### config.mk
export PLATFORM = ihp-sg13g2
export DESIGN_NAME = alu_seq_ctrl
export DESIGN_NICKNAME = d
export VERILOG_FILES = /design/src/rtl/alu_seq_ctrl.sv
export SDC_FILE = /design/constraint.sdc
export NUM_CORES = 1
export LEC_CHECK = 0
export ABC_AREA = 1
export BUFFER_PORTS_ARGS = -buffer_cell sg13g2_buf_2
export CAP_MARGIN = 0
export CELL_PAD_IN_SITES_DETAIL_PLACEMENT = 1
export CELL_PAD_IN_SITES_GLOBAL_PLACEMENT = 1
export CORE_UTILIZATION = 39
export DETAILED_ROUTE_END_ITERATION = 6
export GPL_ROUTABILITY_DRIVEN = 0
export PLACE_DENSITY = 0.82
export RECOVER_POWER = 50
export SLEW_MARGIN = 0
export SYNTH_ARGS = -nofsm -noshare
export SYNTH_HDL_FRONTEND = slang
export SYNTH_SLANG_ARGS = --single-unit
### constraint.sdc
create_clock -name clk -period 1.03 [get_ports clk]
set_input_delay 0.1545 -clock clk [delete_from_list [all_inputs] [get_ports clk]]
set_output_delay 0.1545 -clock clk [all_outputs]
set_load 0.02 [all_outputs]
### src/rtl/alu_seq_ctrl.sv
// Sequencing front end for the 8-bit ALU datapath: drives the external adder and
// the 1-bit shift/rotate manipulator, and holds the registered result behind valid/ready.
module alu_seq_ctrl (
    input  logic       clk,
    input  logic       rst_n,
    input  logic       in_valid,
    output logic       in_ready,
    input  logic [2:0] op,
    input  logic [7:0] a,
    input  logic [7:0] b,
    output logic       out_valid,
    input  logic       out_ready,
    output logic [7:0] result,
    output logic       carry,
    output logic       zero,
    output logic [7:0] alu_a,
    output logic [7:0] alu_b,
    output logic       alu_cin,
    output logic       alu_dir,
    output logic       alu_rot,
    input  logic [7:0] add_sum,
    input  logic       add_cout,
    input  logic [7:0] man_out
);

    localparam logic [2:0] OpAdd = 3'b000;
    localparam logic [2:0] OpSub = 3'b001;
    localparam logic [2:0] OpShl = 3'b010;
    localparam logic [2:0] OpShr = 3'b011;
    localparam logic [2:0] OpRol = 3'b100;
    localparam logic [2:0] OpRor = 3'b101;

    typedef enum logic [1:0] {StIdle, StExec, StShift, StDone} state_e;

    state_e     state_q, state_d;
    logic [2:0] op_q, op_d;
    logic [7:0] w_q, w_d;
    logic [7:0] b_q, b_d;
    logic [2:0] cnt_q, cnt_d;
    logic [7:0] result_q, result_d;
    logic       carry_q, carry_d;
    logic       zero_q, zero_d;

    logic       in_is_shift;
    logic       q_is_arith;

    assign in_is_shift = (op >= OpShl) && (op <= OpRor);
    assign q_is_arith  = (op_q == OpAdd) || (op_q == OpSub);

    always_ff @(posedge clk or negedge rst_n) begin
        if (!rst_n) begin
            state_q  <= StIdle;
            op_q     <= 3'd0;
            w_q      <= 8'd0;
            b_q      <= 8'd0;
            cnt_q    <= 3'd0;
            result_q <= 8'd0;
            carry_q  <= 1'b0;
            zero_q   <= 1'b0;
        end else begin
            state_q  <= state_d;
            op_q     <= op_d;
            w_q      <= w_d;
            b_q      <= b_d;
            cnt_q    <= cnt_d;
            result_q <= result_d;
            carry_q  <= carry_d;
            zero_q   <= zero_d;
        end
    end

    // Datapath controls are only driven while the matching state is active.
    always_comb begin
        in_ready  = (state_q == StIdle);
        out_valid = (state_q == StDone);
        result    = result_q;
        carry     = carry_q;
        zero      = zero_q;
        alu_a     = w_q;
        alu_b     = 8'd0;
        alu_cin   = 1'b0;
        alu_dir   = 1'b0;
        alu_rot   = 1'b0;
        if (state_q == StExec) begin
            if (op_q == OpAdd) begin
                alu_b = b_q;
            end else if (op_q == OpSub) begin
                alu_b   = ~b_q;
                alu_cin = 1'b1;
            end
        end
        if (state_q == StShift) begin
            alu_dir = (op_q == OpShr) || (op_q == OpRor);
            alu_rot = (op_q == OpRol) || (op_q == OpRor);
        end
    end

    always_comb begin
        state_d  = state_q;
        op_d     = op_q;
        w_d      = w_q;
        b_d      = b_q;
        cnt_d    = cnt_q;
        result_d = result_q;
        carry_d  = carry_q;
        zero_d   = zero_q;
        unique case (state_q)
            StIdle: begin
                if (in_valid) begin
                    op_d    = op;
                    w_d     = a;
                    b_d     = b;
                    cnt_d   = b[2:0];
                    state_d = (in_is_shift && (b[2:0] != 3'd0)) ? StShift : StExec;
                end
            end
            StExec: begin
                if (q_is_arith) begin
                    result_d = add_sum;
                    carry_d  = add_cout;
                end else begin
                    result_d = w_q;
                    carry_d  = 1'b0;
                end
                zero_d  = (result_d == 8'd0);
                state_d = StDone;
            end
            StShift: begin
                w_d     = man_out;
                cnt_d   = cnt_q - 3'd1;
                // Carry tracks the bit leaving W, for rotates too.
                carry_d = alu_dir ? w_q[0] : w_q[7];
                if (cnt_q == 3'd1) begin
                    result_d = man_out;
                    zero_d   = (man_out == 8'd0);
                    state_d  = StDone;
                end
            end
            StDone: begin
                if (out_ready) begin
                    state_d = StIdle;
                end
            end
            default: state_d = StIdle;
        endcase
    end

endmodule

### ihp-sg13g2_excerpts/config.mk
# Some lines of ihp-sg13g2/config.mk
# A value set with ?= is a default, which the design's own settings replace.
export DONT_USE_CELLS += \
sg13g2_lgcp_1 \
sg13g2_sighold \
sg13g2_slgcp_1 \
sg13g2_dfrbp_2
export MIN_ROUTING_LAYER    ?= Metal2
export MAX_ROUTING_LAYER    ?= Metal5
### ihp-sg13g2_excerpts/tech.lef
# Some lines of ihp-sg13g2/lef/sg13g2_tech.lef
LAYER Metal1
  TYPE ROUTING ;
  DIRECTION HORIZONTAL ;
  PITCH 0.42 ;
  WIDTH 0.16 ;
END Metal1
LAYER Metal2
  TYPE ROUTING ;
  DIRECTION VERTICAL ;
  PITCH 0.48 ;
  WIDTH 0.20 ;
END Metal2
LAYER Metal3
  TYPE ROUTING ;
  DIRECTION HORIZONTAL ;
  PITCH 0.42 ;
  WIDTH 0.20 ;
END Metal3
LAYER Metal4
  TYPE ROUTING ;
  DIRECTION VERTICAL ;
  PITCH 0.48 ;
  WIDTH 0.20 ;
END Metal4
LAYER Metal5
  TYPE ROUTING ;
  DIRECTION HORIZONTAL ;
  PITCH 0.42 ;
  WIDTH 0.20 ;
END Metal5
# Some lines of ihp-sg13g2/lef/sg13g2_stdcell.lef
SITE CoreSite
  CLASS CORE ;
  SIZE 0.48 BY 3.78 ;
END CoreSite
### ihp-sg13g2_excerpts/setRC.tcl
# Some lines of ihp-sg13g2/setRC.tcl
# Resistance in kohm and capacitance in pF, per um of wire. Final timing uses extracted values instead.
set_layer_rc -layer Metal2 -resistance 2.53519E-03 -capacitance 1.69121E-04
set_layer_rc -layer Metal3 -resistance 1.54329E-03 -capacitance 1.82832E-04
set_layer_rc -layer Metal4 -resistance 6.31424E-04 -capacitance 1.66454E-04
set_layer_rc -layer Metal5 -resistance 6.84051E-04 -capacitance 8.57431E-05
set_wire_rc -signal -resistance 2.07259E-03 -capacitance 1.73072E-04
set_wire_rc -clock -resistance 2.48603E-03 -capacitance 1.44812E-04
### ihp-sg13g2_excerpts/cells.lib
/* An excerpt, not the whole library; the values are those that the flow read. It holds, for a
   selection of cell families, the type with the most total area after synthesis (run 1). It also
   covers part of the worst setup path after synthesis (run 1). Some of that path's arcs have their
   delay table, with only the index points near the path's slews and loads. Where several tables fit
   an arc's edges, the slowest sets its delay; tables that set no delay on this path are left out.
   Everything else is left out. */
/* ihp-sg13g2/lib/sg13g2_stdcell_typ_1p20V_25C.lib */
library (sg13g2_stdcell_typ_1p20V_25C) {
  delay_model : table_lookup;
  capacitive_load_unit (1,pf);
  leakage_power_unit : "1pW";
  time_unit : "1ns";
  voltage_unit : "1V";
  nom_temperature : 25;
  nom_voltage : 1.2;
  operating_conditions (sg13g2_stdcell_typ_1p20V_25C) {
    process : 1;
    temperature : 25;
    voltage : 1.2;
  }
  lu_table_template (TIMING_DELAY_7x7ds1) {
    variable_1 : input_net_transition;
    variable_2 : total_output_net_capacitance;
  }
  cell (sg13g2_a21oi_1) {
    area : 9.072;
    cell_leakage_power : 114.477;
    pin (Y) {
      direction : "output";
      function : "!((A1*A2)+B1)";
      max_capacitance : 0.3;
      timing () {
        related_pin : "B1";
        timing_sense : negative_unate;
        timing_type : combinational;
        when : "(A1 * !A2)";
        cell_fall (TIMING_DELAY_7x7ds1) {
          index_1 ("0.0186, 0.0966, 0.174");
          index_2 ("0.001, 0.0234");
          values ( \
            "0.0222611, 0.0743531", \
            "0.0440485, 0.120523", \
            "0.0556424, 0.155019" \
          );
        }
      }
    }
    pin (A1) {
      direction : "input";
      capacitance : 0.00301392;
    }
    pin (A2) {
      direction : "input";
      capacitance : 0.00304949;
    }
    pin (B1) {
      direction : "input";
      capacitance : 0.00287829;
    }
  }
  cell (sg13g2_buf_2) {
    area : 9.072;
    pin (X) {
      direction : "output";
      function : "A";
      max_capacitance : 0.6;
      timing () {
        related_pin : "A";
        timing_sense : positive_unate;
        timing_type : combinational;
        cell_fall (TIMING_DELAY_7x7ds1) {
          index_1 ("0.0186, 0.0966");
          index_2 ("0.001, 0.0468");
          values ( \
            "0.0610477, 0.122568", \
            "0.0973287, 0.160149" \
          );
        }
      }
    }
    pin (A) {
      direction : "input";
      capacitance : 0.00261926;
    }
  }
  cell (sg13g2_dfrbpq_1) {
    area : 48.9888;
    cell_leakage_power : 510.516;
    pin (Q) {
      direction : "output";
      function : "IQ";
      max_capacitance : 0.3;
    }
    pin (CLK) {
      direction : "input";
      capacitance : 0.00276968;
    }
    pin (D) {
      direction : "input";
      capacitance : 0.00141962;
    }
    pin (RESET_B) {
      direction : "input";
      capacitance : 0.00508666;
    }
    ff (IQ,IQN) {
      clear : "RESET_B'";
      clocked_on : "CLK";
      next_state : "D";
    }
  }
  cell (sg13g2_inv_1) {
    area : 5.4432;
    pin (Y) {
      direction : "output";
      function : "!(A)";
      max_capacitance : 0.3;
      timing () {
        related_pin : "A";
        timing_sense : negative_unate;
        timing_type : combinational;
        cell_fall (TIMING_DELAY_7x7ds1) {
          index_1 ("0.0186, 0.0966, 0.174");
          index_2 ("0.001, 0.0234");
          values ( \
            "0.0198838, 0.0721482", \
            "0.0396842, 0.11785", \
            "0.0504068, 0.151895" \
          );
        }
      }
    }
    pin (A) {
      direction : "input";
      capacitance : 0.00286745;
    }
  }
  cell (sg13g2_nand2_1) {
    area : 7.2576;
    cell_leakage_power : 81.2456;
    pin (Y) {
      direction : "output";
      function : "!(A*B)";
      max_capacitance : 0.3;
    }
    pin (A) {
      direction : "input";
      capacitance : 0.00288593;
    }
    pin (B) {
      direction : "input";
      capacitance : 0.00297812;
    }
  }
  cell (sg13g2_nand2b_1) {
    area : 9.072;
    pin (Y) {
      direction : "output";
      function : "!(!A_N*B)";
      max_capacitance : 0.3;
      timing () {
        related_pin : "B";
        timing_sense : negative_unate;
        timing_type : combinational;
        cell_fall (TIMING_DELAY_7x7ds1) {
          index_1 ("0.0966, 0.174, 0.3294, 0.6408");
          index_2 ("0.001, 0.0234");
          values ( \
            "0.0611691, 0.167966", \
            "0.0754259, 0.198831", \
            "0.0940075, 0.24977", \
            "0.118875, 0.329258" \
          );
        }
      }
    }
    pin (A_N) {
      direction : "input";
      capacitance : 0.00224218;
    }
    pin (B) {
      direction : "input";
      capacitance : 0.00302537;
    }
  }
  cell (sg13g2_nor2_1) {
    area : 7.2576;
    cell_leakage_power : 82.9235;
    pin (Y) {
      direction : "output";
      function : "!(A+B)";
      max_capacitance : 0.3;
    }
    pin (A) {
      direction : "input";
      capacitance : 0.00304068;
    }
    pin (B) {
      direction : "input";
      capacitance : 0.00291906;
    }
  }
  cell (sg13g2_o21ai_1) {
    area : 9.072;
    cell_leakage_power : 126.64;
    pin (Y) {
      direction : "output";
      function : "!((A1+A2)*B1)";
      max_capacitance : 0.3;
    }
    pin (A1) {
      direction : "input";
      capacitance : 0.00337155;
    }
    pin (A2) {
      direction : "input";
      capacitance : 0.0033406;
    }
    pin (B1) {
      direction : "input";
      capacitance : 0.00320963;
    }
  }
}
== Use of the excerpt's cells after synthesis (run 1) ==
{| class="wikitable"
|+ Cells by type
! cell type !! number !! area of all instances (um^2)
|-
| dfrbpq_1 || 34 || 1665.6
|-
| o21ai_1 || 32 || 290.3
|-
| a21oi_1 || 27 || 244.9
|-
| nand2_1 || 33 || 239.5
|-
| nor2_1 || 30 || 217.7
|-
| inv_1 || 23 || 125.2
|-
| nand2b_1 || 5 || 45.4
|-
| buf_2 || 4 || 36.3
|-
| types not in the excerpt (18) || 47 || 558.8
|-
| all cells || 235 || 3423.7
|}

== Worst setup path after synthesis (run 1), arc by arc ==
OpenSTA, ideal clock, no wires.

* Path type: register -> register
* Clock arrival at the launching flip-flop: 0.0000 ns

{| class="wikitable"
|+ Arc by arc
! cell type !! timing arc !! edge in and out !! input slew (ns) !! load (pF) !! arc delay (ns) !! arrival at the output (ns)
|-
| dfrbpq_1 || CLK->Q || rise->fall || 0.0000 || 0.0202 || 0.1923 || 0.1923
|-
| nor2_1 || B->Y || fall->rise || 0.0695 || 0.0288 || 0.2223 || 0.4146
|-
| nand2b_1 || B->Y || rise->fall || 0.2518 || 0.0086 || 0.1322 || 0.5468
|-
| nand2_2 || A->Y || fall->rise || 0.0898 || 0.0260 || 0.0856 || 0.6324
|-
| inv_1 || A->Y || rise->fall || 0.0731 || 0.0083 || 0.0566 || 0.6890
|-
| buf_2 || A->X || fall->fall || 0.0414 || 0.0305 || 0.1115 || 0.8005
|-
| nor2_1 || B->Y || fall->rise || 0.0588 || 0.0030 || 0.0593 || 0.8598
|-
| a21oi_1 || B1->Y || rise->fall || 0.0510 || 0.0014 || 0.0325 || 0.8923
|}

* Data arrival time: 0.8923 ns
* Required time: 0.9064 ns
* Path slack: 0.0141 ns

==> run_results.csv, run 1 <==
group,metric,value,unit
cts,ctsLongestPathBuffers,2,
pwr,powerDensity,1509,mW/mm²
critical_path,worst_ep_arrival_time,1.34,ns
drt,remaining_drc_errors,0,
critical_path,timing.reg2reg.worst_path_depth,11,
die,tapcell.inserted,0,
layout,post_layout_nonfiller_instances,377,
timing,finalHoldViolations,0,
drt,route.layer.metal2.wl,6.474,mm
drt,metal4_length,501,µm
layout,regArea,0.001673,mm²
critical_path,crit_path_cell_trace,"buf_1 > nor2_2 > buf_8 > buf_8 > nor2b_1 > nor2_2 > buf_1 > buf_1 > nor2_1 > o21ai_1 > o21ai_1",
pwr,p_comb_frac,0.521,
placement,post_dp_cell_area,0.004302,mm²
cts,tritoncts_buffer_count,9,
run_status,failed_checks,"negative setup slack",
timing,final_hold_slack,0.1173,ns
timing,final.min_clock_period,1.230,ns
drt,vias,2278,
drt,drt_iter0_drc,129,
timing,post-route-period-util,1.194,
timing,worstMarginPinSlew,0.2711,ns
die,floorplan.die.width,128.7,µm
synthesis,synth_area,0.003424,mm²
drt,drt-vias-per-instance,6.042,
synthesis,number_of_cells_produced_by_synthesis,235,
layout,multi_input_comb_area,0.001698,mm²
critical_path,worst-path-max-fanout,5,
timing,setup-violations-final,25,
synthesis,ys_ff_latch,34,
critical_path,reg_to_reg_setup_timing_slack,-0.20,ns
die,floorplan.rows,24,
cts,clkSinkCount,34,
critical_path,worst_ep_required_time,1.14,ns
pwr,switchingPower,0.002855,W
timing,grt_setup_unrepaired,"yes",
layout,final_common_cell,"buf_2",
global_route,track_usage,0.08105,
pwr,power_leakage,199.6,nW
run_status,result_of_the_run,"finished with violations",
critical_path,worstPathBufferInverterCount,5,
synthesis,synth_flop_cell,"dfrbpq_1",
global_route,grt_start_max_net_pins,9,
cts,cts-htree-levels,3,
timing,final_critical_path_setup_slack,-0.2002,ns
timing,fanout_violations,0,
timing,max_freq,0.8129,GHz
layout,filler_cell_count,590,
hold_path,hold_path_depth,3,
cts,tritoncts,"built",
synthesis,avgSynthCellArea,14.57,µm²
hold_path,min_path_type,"primary input to flip-flop",
drt,detail_route.wl_per_cell,30.85,µm
die,die_area,0.01656,mm²
critical_path,critPathLaunchType,"flip-flop",
global_route,first_pass_grt_wire_length,14.64,mm
drt,dr_wl_metal3,4.649,mm
pwr,ir_drop,20070,µV
drt,route.antenna.remaining_nets,0,
critical_path,path_length_in_cells_of_the_critical_path,11,
layout,antenna-diode-count,0,
critical_path,delay_heaviest_family_cp,"buffers and inverters",
die,i_o_pin_count,71,
hold_path,hold_path_startpoint,"op[0]",
pwr,p_clk_frac,0.091,
layout,syn2layout_area_growth,52.25,%
global_route,vias_in_the_first_global_route,2245,
layout,num-nets-final,413,
die,chipHeight,128.7,µm
critical_path,end_kind,"flip-flop",
layout,layout.cell_area.non_filler,0.005213,mm²
global_route,globalRoute.totalOverflow,0,
layout,mostFrequentLayoutCells,"buf_2 (72), buf_1 (35), o21ai_1 (32)",
die,start_util,0.4053,
timing,finalClockSkew,0.01171,ns
cts,clock_latency,0.23,ns
timing,slew_margin_rel,0.8919,
synthesis,post_synth_num_cell_types,26,
drt,drt_first_pass_iters,6,
placement,buffer_ports.inserted,70,
cts,clockRootBuffer,"buf_4",
critical_path,timing.rr.start,"op_q[1]",
layout,final_layout_size_suffix_gt1_frac,0.4191,
job,max_cap_violations,0,
placement,hpwl_after_detailed_placement,7.267,mm
cts,cts.clk_slew.worst_paths,0.05,ns
placement,place_inst,336,
synthesis,yosys_warnings,1,
critical_path,slowest_delay,0.21,ns
global_route,number_of_antenna_violations_at_the_first_check_in_global_routing,0,
critical_path,critPathKind,"flip-flop to flip-flop",
die,placeable_core_region,0.008448,mm²
synthesis,syn-num-nets,275,
synthesis,seq_area_frac_synth,0.4865,
critical_path,worst_setup_path_startpoint,"op_q[1]",
timing,drv_slew,0,
pwr,power.share.switching,0.3631,
drt,finalWirelength,11.63,mm
pwr,intPower,0.005009,W
critical_path,critical-path-top-cell-by-count,"buf_1",
pwr,share_seq_of_total_power,0.389,
critical_path,critPathSlowestCell,"dfrbpq_2",
## state kept, by name, summed over array words and instances, names as in the netlist
name     cells
carry        1
state_q      2
b_q          8
result       8
op_q         3
zero         1
alu_a        8
cnt_q        3
## synthesized netlist by cell type (2+ instances only)
| master | instances | area share |
|---|---|---|
| a21o_1 | 4 | 0.015 |
| a21oi_1 | 27 | 0.072 |
| a22oi_1 | 2 | 0.0063 |
| buf_2 | 4 | 0.011 |
| dfrbpq_1 | 34 | 0.49 |
| inv_1 | 23 | 0.037 |
| inv_2 | 2 | 0.0042 |
| mux2_1 | 8 | 0.042 |
| nand2_1 | 33 | 0.070 |
| nand2_2 | 2 | 0.0064 |
| nand2b_1 | 5 | 0.013 |
| nand3_1 | 4 | 0.011 |
| nor2_1 | 30 | 0.064 |
| nor2_2 | 6 | 0.019 |
| nor2b_1 | 5 | 0.013 |
| nor3_1 | 5 | 0.013 |
| o21ai_1 | 32 | 0.085 |
## cell type report
class	count	area share
Sequential cell	34	0.3209
Clock inverter	6	0.006265
Inverter	26	0.03202
Timing Repair Buffer	133	0.2899
Multi-Input combinational cell	169	0.3258
Clock buffer	9	0.02506
## worst reg2reg max path, stage delays in order (launching register included)
cell	delay, ns
dfrbpq_2	0.21
buf_1	0.10
nor2_2	0.11
buf_8	0.11
buf_8	0.07
nor2b_1	0.05
nor2_2	0.09
buf_1	0.09
buf_1	0.07
nor2_1	0.03
o21ai_1	0.10
o21ai_1	0.07
## routing by layer
layer / share of wire / track usage
Metal5: 0.00026 / 0
Metal3: 0.40 / 0.1221
Metal2: 0.56 / 0.2113
Metal4: 0.043 / 0.001732
## final timing paths
kind	end
max	result[5]
min	op_q[0]
max reg2reg	result[5]
min reg2reg	result[7]
max in group asynchronous	result[6]
min in group asynchronous	state_q[1]
## cell families after synthesis
logic type,synth area share
flops,0.4865
simple gates,0.2258
buf+inv,0.06359
mux,0.04240
xor+xnor,0.004240
compound gates,0.1775
## power groups by stage
stage | Clock (W) | Sequential [W] | Combinational (W)
CTS | 0.000689 | 0.00298 | 0.00314
floorplan | 0 | 0.00314 | 0.00154
global route | 0.000773 | 0.00311 | 0.00441
detailed placement | 0 | 0.00299 | 0.00278
finish | 0.000712 | 0.00306 | 0.00410
global placement | 0 | 0.00297 | 0.00270
## metrics by stage
stage | util | power [W] | setup WS [ns] | setup TNS, ns
floorplan | - | 0.004675 | 0.01409 | 0
global placement | 0.5092 | 0.005670 | 0.01277 | 0
CTS | 0.5612 | 0.006817 | -0.1348 | -0.9274
finish | 0.6171 | 0.007864 | -0.2002 | -2.766
detailed placement | 0.5092 | 0.005769 | -0.02568 | -0.05141
global route | 0.6171 | 0.008296 | -0.2536 | -4.999
## repair_timing
| item | CTS | global route |
|---|---|---|
| setup buffers | 15 | 13 |
| endpoints found under the setup margin | 21 | 38 |
| resized for setup | 33 | 62 |
| pin swaps | 9 | 15 |
| hold buffers | 0 | 0 |
Note: power is estimated with default switching activity, not from simulation.
==> inputs of run 2 (changes only) <==
- CORE_ASPECT_RATIO: not set -> 0.9
==> run_results.csv, run 2 (same netlist as run 1, synthesis figures left out) <==
group,metric,value,unit
layout,final_common_cell,"buf_2",
layout,layout.cell_area.non_filler,0.004752,mm²
drt,drt-vias-per-instance,5.619,
global_route,metal2_usage,0.2026,
global_route,globalRoute.totalOverflow,0,
placement,buffer_ports.inserted,70,
die,floorplan.die.width,133.8,µm
global_route,global_routing_s_busiest_layer,"Metal2",
drt,drt_iter0_drc,85,
timing,grt_setup_unrepaired,"yes",
critical_path,worst-path-max-fanout,3,
critical_path,end_kind,"primary output",
timing,worstMarginPinSlew,0.2372,ns
layout,postLayoutCoreUtil,0.5555,
timing,fanout_violations,0,
drt,finalWirelength,9.599,mm
global_route,first_pass_grt_wire_length,14.18,mm
critical_path,delay_heaviest_family_cp,"buffers and inverters",
run_status,failed_checks,"negative setup slack",
cts,clkSinkCount,34,
cts,clock_latency,0.23,ns
critical_path,worst_ep_required_time,0.88,ns
global_route,globalRoutemetal3Util,0.1162,
timing,finalHoldViolations,0,
critical_path,worst_ep_arrival_time,1.00,ns
drt,remaining_drc_errors,0,
layout,post_layout_nonfiller_instances,367,
critical_path,worstPathBufferInverterCount,5,
die,floorplan.rows,23,
hold_path,min_path_type,"primary input to flip-flop",
cts,tritoncts_buffer_count,9,
global_route,number_of_antenna_violations_at_the_first_check_in_global_routing,0,
drt,route.antenna.remaining_nets,0,
die,chipHeight,123.9,µm
placement,hpwl_after_detailed_placement,7.111,mm
cts,ctsLongestPathBuffers,2,
pwr,powerDensity,1444,mW/mm²
placement,post_dp_cell_area,0.004289,mm²
timing,drv_slew,0,
global_route,grtUsagemetal4,0.002783,
cts,tritoncts,"built",
die,start_util,0.4002,
global_route,grt_start_max_net_pins,9,
cts,cts_hold_buf,0,
layout,num-nets-final,403,
critical_path,critPathLaunchType,"flip-flop",
critical_path,critPathSlowestCell,"dfrbpq_2",
global_route,track_usage,0.07794,
layout,antenna-diode-count,0,
timing,setup-violations-final,35,
layout,final_layout_size_suffix_gt1_frac,0.3324,
die,placeable_core_region,0.008555,mm²
global_route,vias_in_the_first_global_route,2187,
die,tapcell.inserted,0,
cts,cts.clk_slew.worst_paths,0.04,ns
cts,clockRootBuffer,"buf_4",
die,i_o_pin_count,71,
critical_path,crit_path_cell_trace,"buf_1 > buf_1 > nand2_1 > nand4_1 > buf_2 > inv_2 > buf_8",
drt,vias,2062,
pwr,ir_drop,11800,µV
timing,final.min_clock_period,1.157,ns
timing,finalClockSkew,0.005822,ns
drt,drt_first_pass_iters,4,
pwr,power_leakage,226.4,nW
drt,detail_route.wl_per_cell,26.16,µm
timing,slew_margin_rel,0.9054,
timing,timing.setup.tns,-1.872,ns
cts,cts-htree-levels,3,
placement,place_inst,329,
placement,pre_cts_ws,-0.006864,ns
timing,final_critical_path_setup_slack,-0.1270,ns
layout,syn2layout_area_growth,38.79,%
timing,max_freq,0.8643,GHz
job,max_cap_violations,0,
run_status,result_of_the_run,"finished with violations",
critical_path,slowest_delay,0.20,ns
timing,post-route-period-util,1.123,
critical_path,critical-path-top-cell-by-count,"buf_1",
critical_path,critPathKind,"flip-flop to primary output",
layout,mostFrequentLayoutCells,"buf_2 (76), buf_1 (36), o21ai_1 (32)",
die,die_area,0.01657,mm²
[run 2: cell count changes in the layout (fill, tap and decap cells not counted), sizes merged]
cell	change
buf	-10
[run 2: what timing repair did]
| action | CTS | global route |
|---|---|---|
| setup endpoints to repair | 16 | 46 |
| setup buffers | 15 | 12 |
| pin swaps | 6 | 10 |
| gates resized for setup | 15 | 13 |
[run 2: power breakdown]
part,switching [W],total (W),internal [W]
logic,0.00179,0.00317,0.00138
clock network,0.000346,0.000684,0.000338
registers,0.000284,0.00300,0.00272
[run 2: per-stage QoR]
step | power [W] | hold WS (ns)
after floorplan | 0.004675 | 0.2515
after global placement | 0.005708 | 0.2912
after detailed placement | 0.005794 | 0.2910
after CTS | 0.006682 | 0.1047
after global routing | 0.007301 | 0.1014
final | 0.006864 | 0.1107
[run 2: worst paths after layout]
path                           start        end  slack [ns]  cells past startpoint
max                          op_q[2]    alu_dir       -0.13                      7
min                            op[0]    op_q[0]        0.11                      3
max reg2reg                  op_q[2]       zero       -0.07                      9
min reg2reg                result[4]  result[4]        0.30                      2
max in group asynchronous      rst_n      carry        0.49                      2
min in group asynchronous      rst_n   alu_a[3]        0.23                      1
[run 2: final cells by class]
class                           instances  area (µm²)
Clock inverter                          6       32.66
Sequential cell                        34        1673
Timing Repair Buffer                  123        1174
Clock buffer                            9       130.6
Multi-Input combinational cell        169        1575
Fill cell                             620        3803
Inverter                               26       166.9
[run 2: routing by layer]
layer   wire, µm  share of wire
Metal2      5536           0.58
Metal3      3887           0.40
Metal4       175          0.018
Metal5         0              0
[run 2: worst reg2reg max path, stage delays in order (launching register included)]
cell	delay (ns)
dfrbpq_2	0.20
buf_1	0.07
nor2_2	0.10
buf_4	0.15
nor2b_1	0.04
a21oi_1	0.12
nand2_1	0.09
nor2_1	0.08
nand2_1	0.06
a21oi_1	0.07
==> inputs of run 3 (changes only) <==
- PLACE_DENSITY: 0.82 -> not set
- PLACE_DENSITY_LB_ADDON: not set -> 0.15
==> run_results.csv, run 3 (same netlist as run 1, synthesis figures left out) <==
group,metric,value,unit
drt,vias,2065,
die,chipHeight,123.9,µm
timing,setup-violations-final,26,
timing,finalHoldViolations,0,
hold_path,hold_path_startpoint,"b[6]",
timing,final_critical_path_setup_slack,-0.1356,ns
layout,post_layout_nonfiller_instances,376,
placement,buffer_ports.inserted,70,
drt,dr_wl_metal3,4.307,mm
layout,mostFrequentLayoutCells,"buf_2 (82), buf_1 (34), o21ai_1 (32)",
layout,num-nets-final,412,
pwr,ir_drop,19020,µV
global_route,first_pass_grt_wire_length,14.67,mm
critical_path,worst_ep_required_time,0.88,ns
die,floorplan.die.width,133.8,µm
drt,drt_first_pass_iters,4,
critical_path,timing.rr.start,"op_q[1]",
critical_path,worst_ep_arrival_time,1.01,ns
cts,clkSinkCount,34,
drt,remaining_drc_errors,0,
cts,tritoncts_buffer_count,9,
layout,syn2layout_area_growth,44.62,%
critical_path,critPathKind,"flip-flop to primary output",
layout,final_common_cell,"buf_2",
drt,route.antenna.remaining_nets,0,
run_status,failed_checks,"negative setup slack",
die,die_area,0.01657,mm²
critical_path,timing.reg2reg.worst_path_depth,10,
placement,pre_cts_ws,-0.007166,ns
drt,detail_route.wl_per_cell,26.17,µm
critical_path,critical-path-top-cell-by-count,"buf_2",
drt,drt-vias-per-instance,5.492,
timing,max_freq,0.8579,GHz
placement,place_inst,335,
die,tapcell.inserted,0,
cts,cts.clk_slew.worst_paths,0.04,ns
drt,drt_iter0_drc,82,
timing,final_hold_slack,0.1153,ns
run_status,result_of_the_run,"finished with violations",
die,i_o_pin_count,71,
job,max_cap_violations,0,
critical_path,reg_to_reg_setup_timing_slack,-0.06,ns
die,start_util,0.4002,
pwr,powerDensity,1454,mW/mm²
drt,metal4_length,89,µm
critical_path,regToRegEndpoint,"zero",
layout,antenna-diode-count,0,
timing,slew_margin_rel,0.9060,
critical_path,critPathSlowestCell,"dfrbpq_2",
pwr,power_leakage,217.8,nW
timing,grt_setup_unrepaired,"yes",
timing,final.min_clock_period,1.166,ns
cts,cts-htree-levels,3,
global_route,track_usage,0.08087,
global_route,globalRoute.totalOverflow,0,
critical_path,slowest_delay,0.19,ns
cts,clockRootBuffer,"buf_4",
timing,fanout_violations,0,
critical_path,worst-path-max-fanout,8,
timing,worstMarginPinSlew,0.2357,ns
drt,route.layer.metal2.wl,5.444,mm
critical_path,crit_path_cell_trace,"buf_2 > nor2_2 > nand2_1 > buf_4 > a21oi_1 > buf_2",
timing,post-route-period-util,1.132,
pwr,power.total,0.007201,W
hold_path,min_path_type,"primary input to flip-flop",
critical_path,critPathLaunchType,"flip-flop",
hold_path,min_to,"b_q[6]",
timing,finalClockSkew,0.007374,ns
cts,clock_latency,0.23,ns
die,floorplan.rows,23,
cts,tritoncts,"built",
cts,ctsLongestPathBuffers,2,
hold_path,hold_path_depth,2,
critical_path,end_kind,"primary output",
placement,hpwl_after_detailed_placement,7.333,mm
die,placeable_core_region,0.008555,mm²
drt,finalWirelength,9.841,mm
global_route,vias_in_the_first_global_route,2233,
critical_path,worstPathBufferInverterCount,3,
layout,final_layout_size_suffix_gt1_frac,0.3856,
timing,drv_slew,0,
global_route,number_of_antenna_violations_at_the_first_check_in_global_routing,0,
global_route,grt_start_max_net_pins,9,
critical_path,delay_heaviest_family_cp,"buffers and inverters",
## run 3: cell types whose count changed in the layout (fill, tap and decap cells not counted), moves of 3 or more
cell	delta
buf_2	+6
nor2_2	+4
nor2_1	-4
a21oi_2	+3
nand2_2	+4
nand2_1	-4
buf_8	+5
a21oi_1	-3
## run 3: report_power, final
part / switching (W) / internal [W]
registers: 0.000264 / 0.00272
clock network: 0.000354 / 0.000338
logic: 0.00191 / 0.00162
total: 0.00252 / 0.00468
## run 3: per-layer routing
metal   vias to the layer above  part of all wire  GRT usage
Metal1                     1086                 -          -
Metal5                        -                 0          0
Metal2                      951              0.55     0.1990
Metal3                       28              0.44     0.1316
Metal4                        0            0.0090          0
## run 3: worst max path at each step
stage / from / endpoint / slack (ns) / cells after the start
floorplan: state_q[1] / alu_a[6] / 0.01 / 7
global placement: state_q[0] / carry / 0.00005 / 6
detailed placement: state_q[1] / alu_a[5] / -0.007 / 8
CTS: op_q[1] / alu_b[1] / -0.12 / 7
global route: state_q[1] / alu_b[0] / -0.23 / 7
finish: op_q[1] / alu_b[0] / -0.14 / 6
## run 3: what timing repair did
| item | in CTS | in global routing |
|---|---|---|
| hold endpoints to repair | 0 | 0 |
| endpoints found under the setup margin | 20 | 44 |
| pin swaps | 18 | 18 |
| resized for setup | 28 | 31 |
| hold buffers | 0 | 0 |
| gates cloned | 0 | 0 |
| setup buffers | 23 | 7 |
## run 3: final cells by class
cell class / count / area (µm²)
clock buffer: 9 / 130.6
clock inverter: 6 / 32.66
fill: 616 / 3603
inverter: 26 / 159.7
multi-input combinational: 169 / 1624
sequential: 34 / 1673
timing repair buffer: 132 / 1332
## run 3: per-stage QoR
stage,util,area (µm²),TNS [ns]
2_1_floorplan,-,3424,0
4_1_cts,0.5635,4821,-1.417
3_5_place_dp,0.5086,4351,-0.02694
6_report,0.5788,4952,-1.517
3_3_place_gp,0.5086,4351,0
5_1_grt,0.5788,4952,-4.030
## run 3: worst reg2reg max path, delay by kind of cell (launching register included)
family	cells	stage delay [ns]
buffers and inverters	3	0.26
AND/OR/NAND/NOR	5	0.38
flip-flops	1	0.19
AO/OA/AOI/OAI	2	0.13
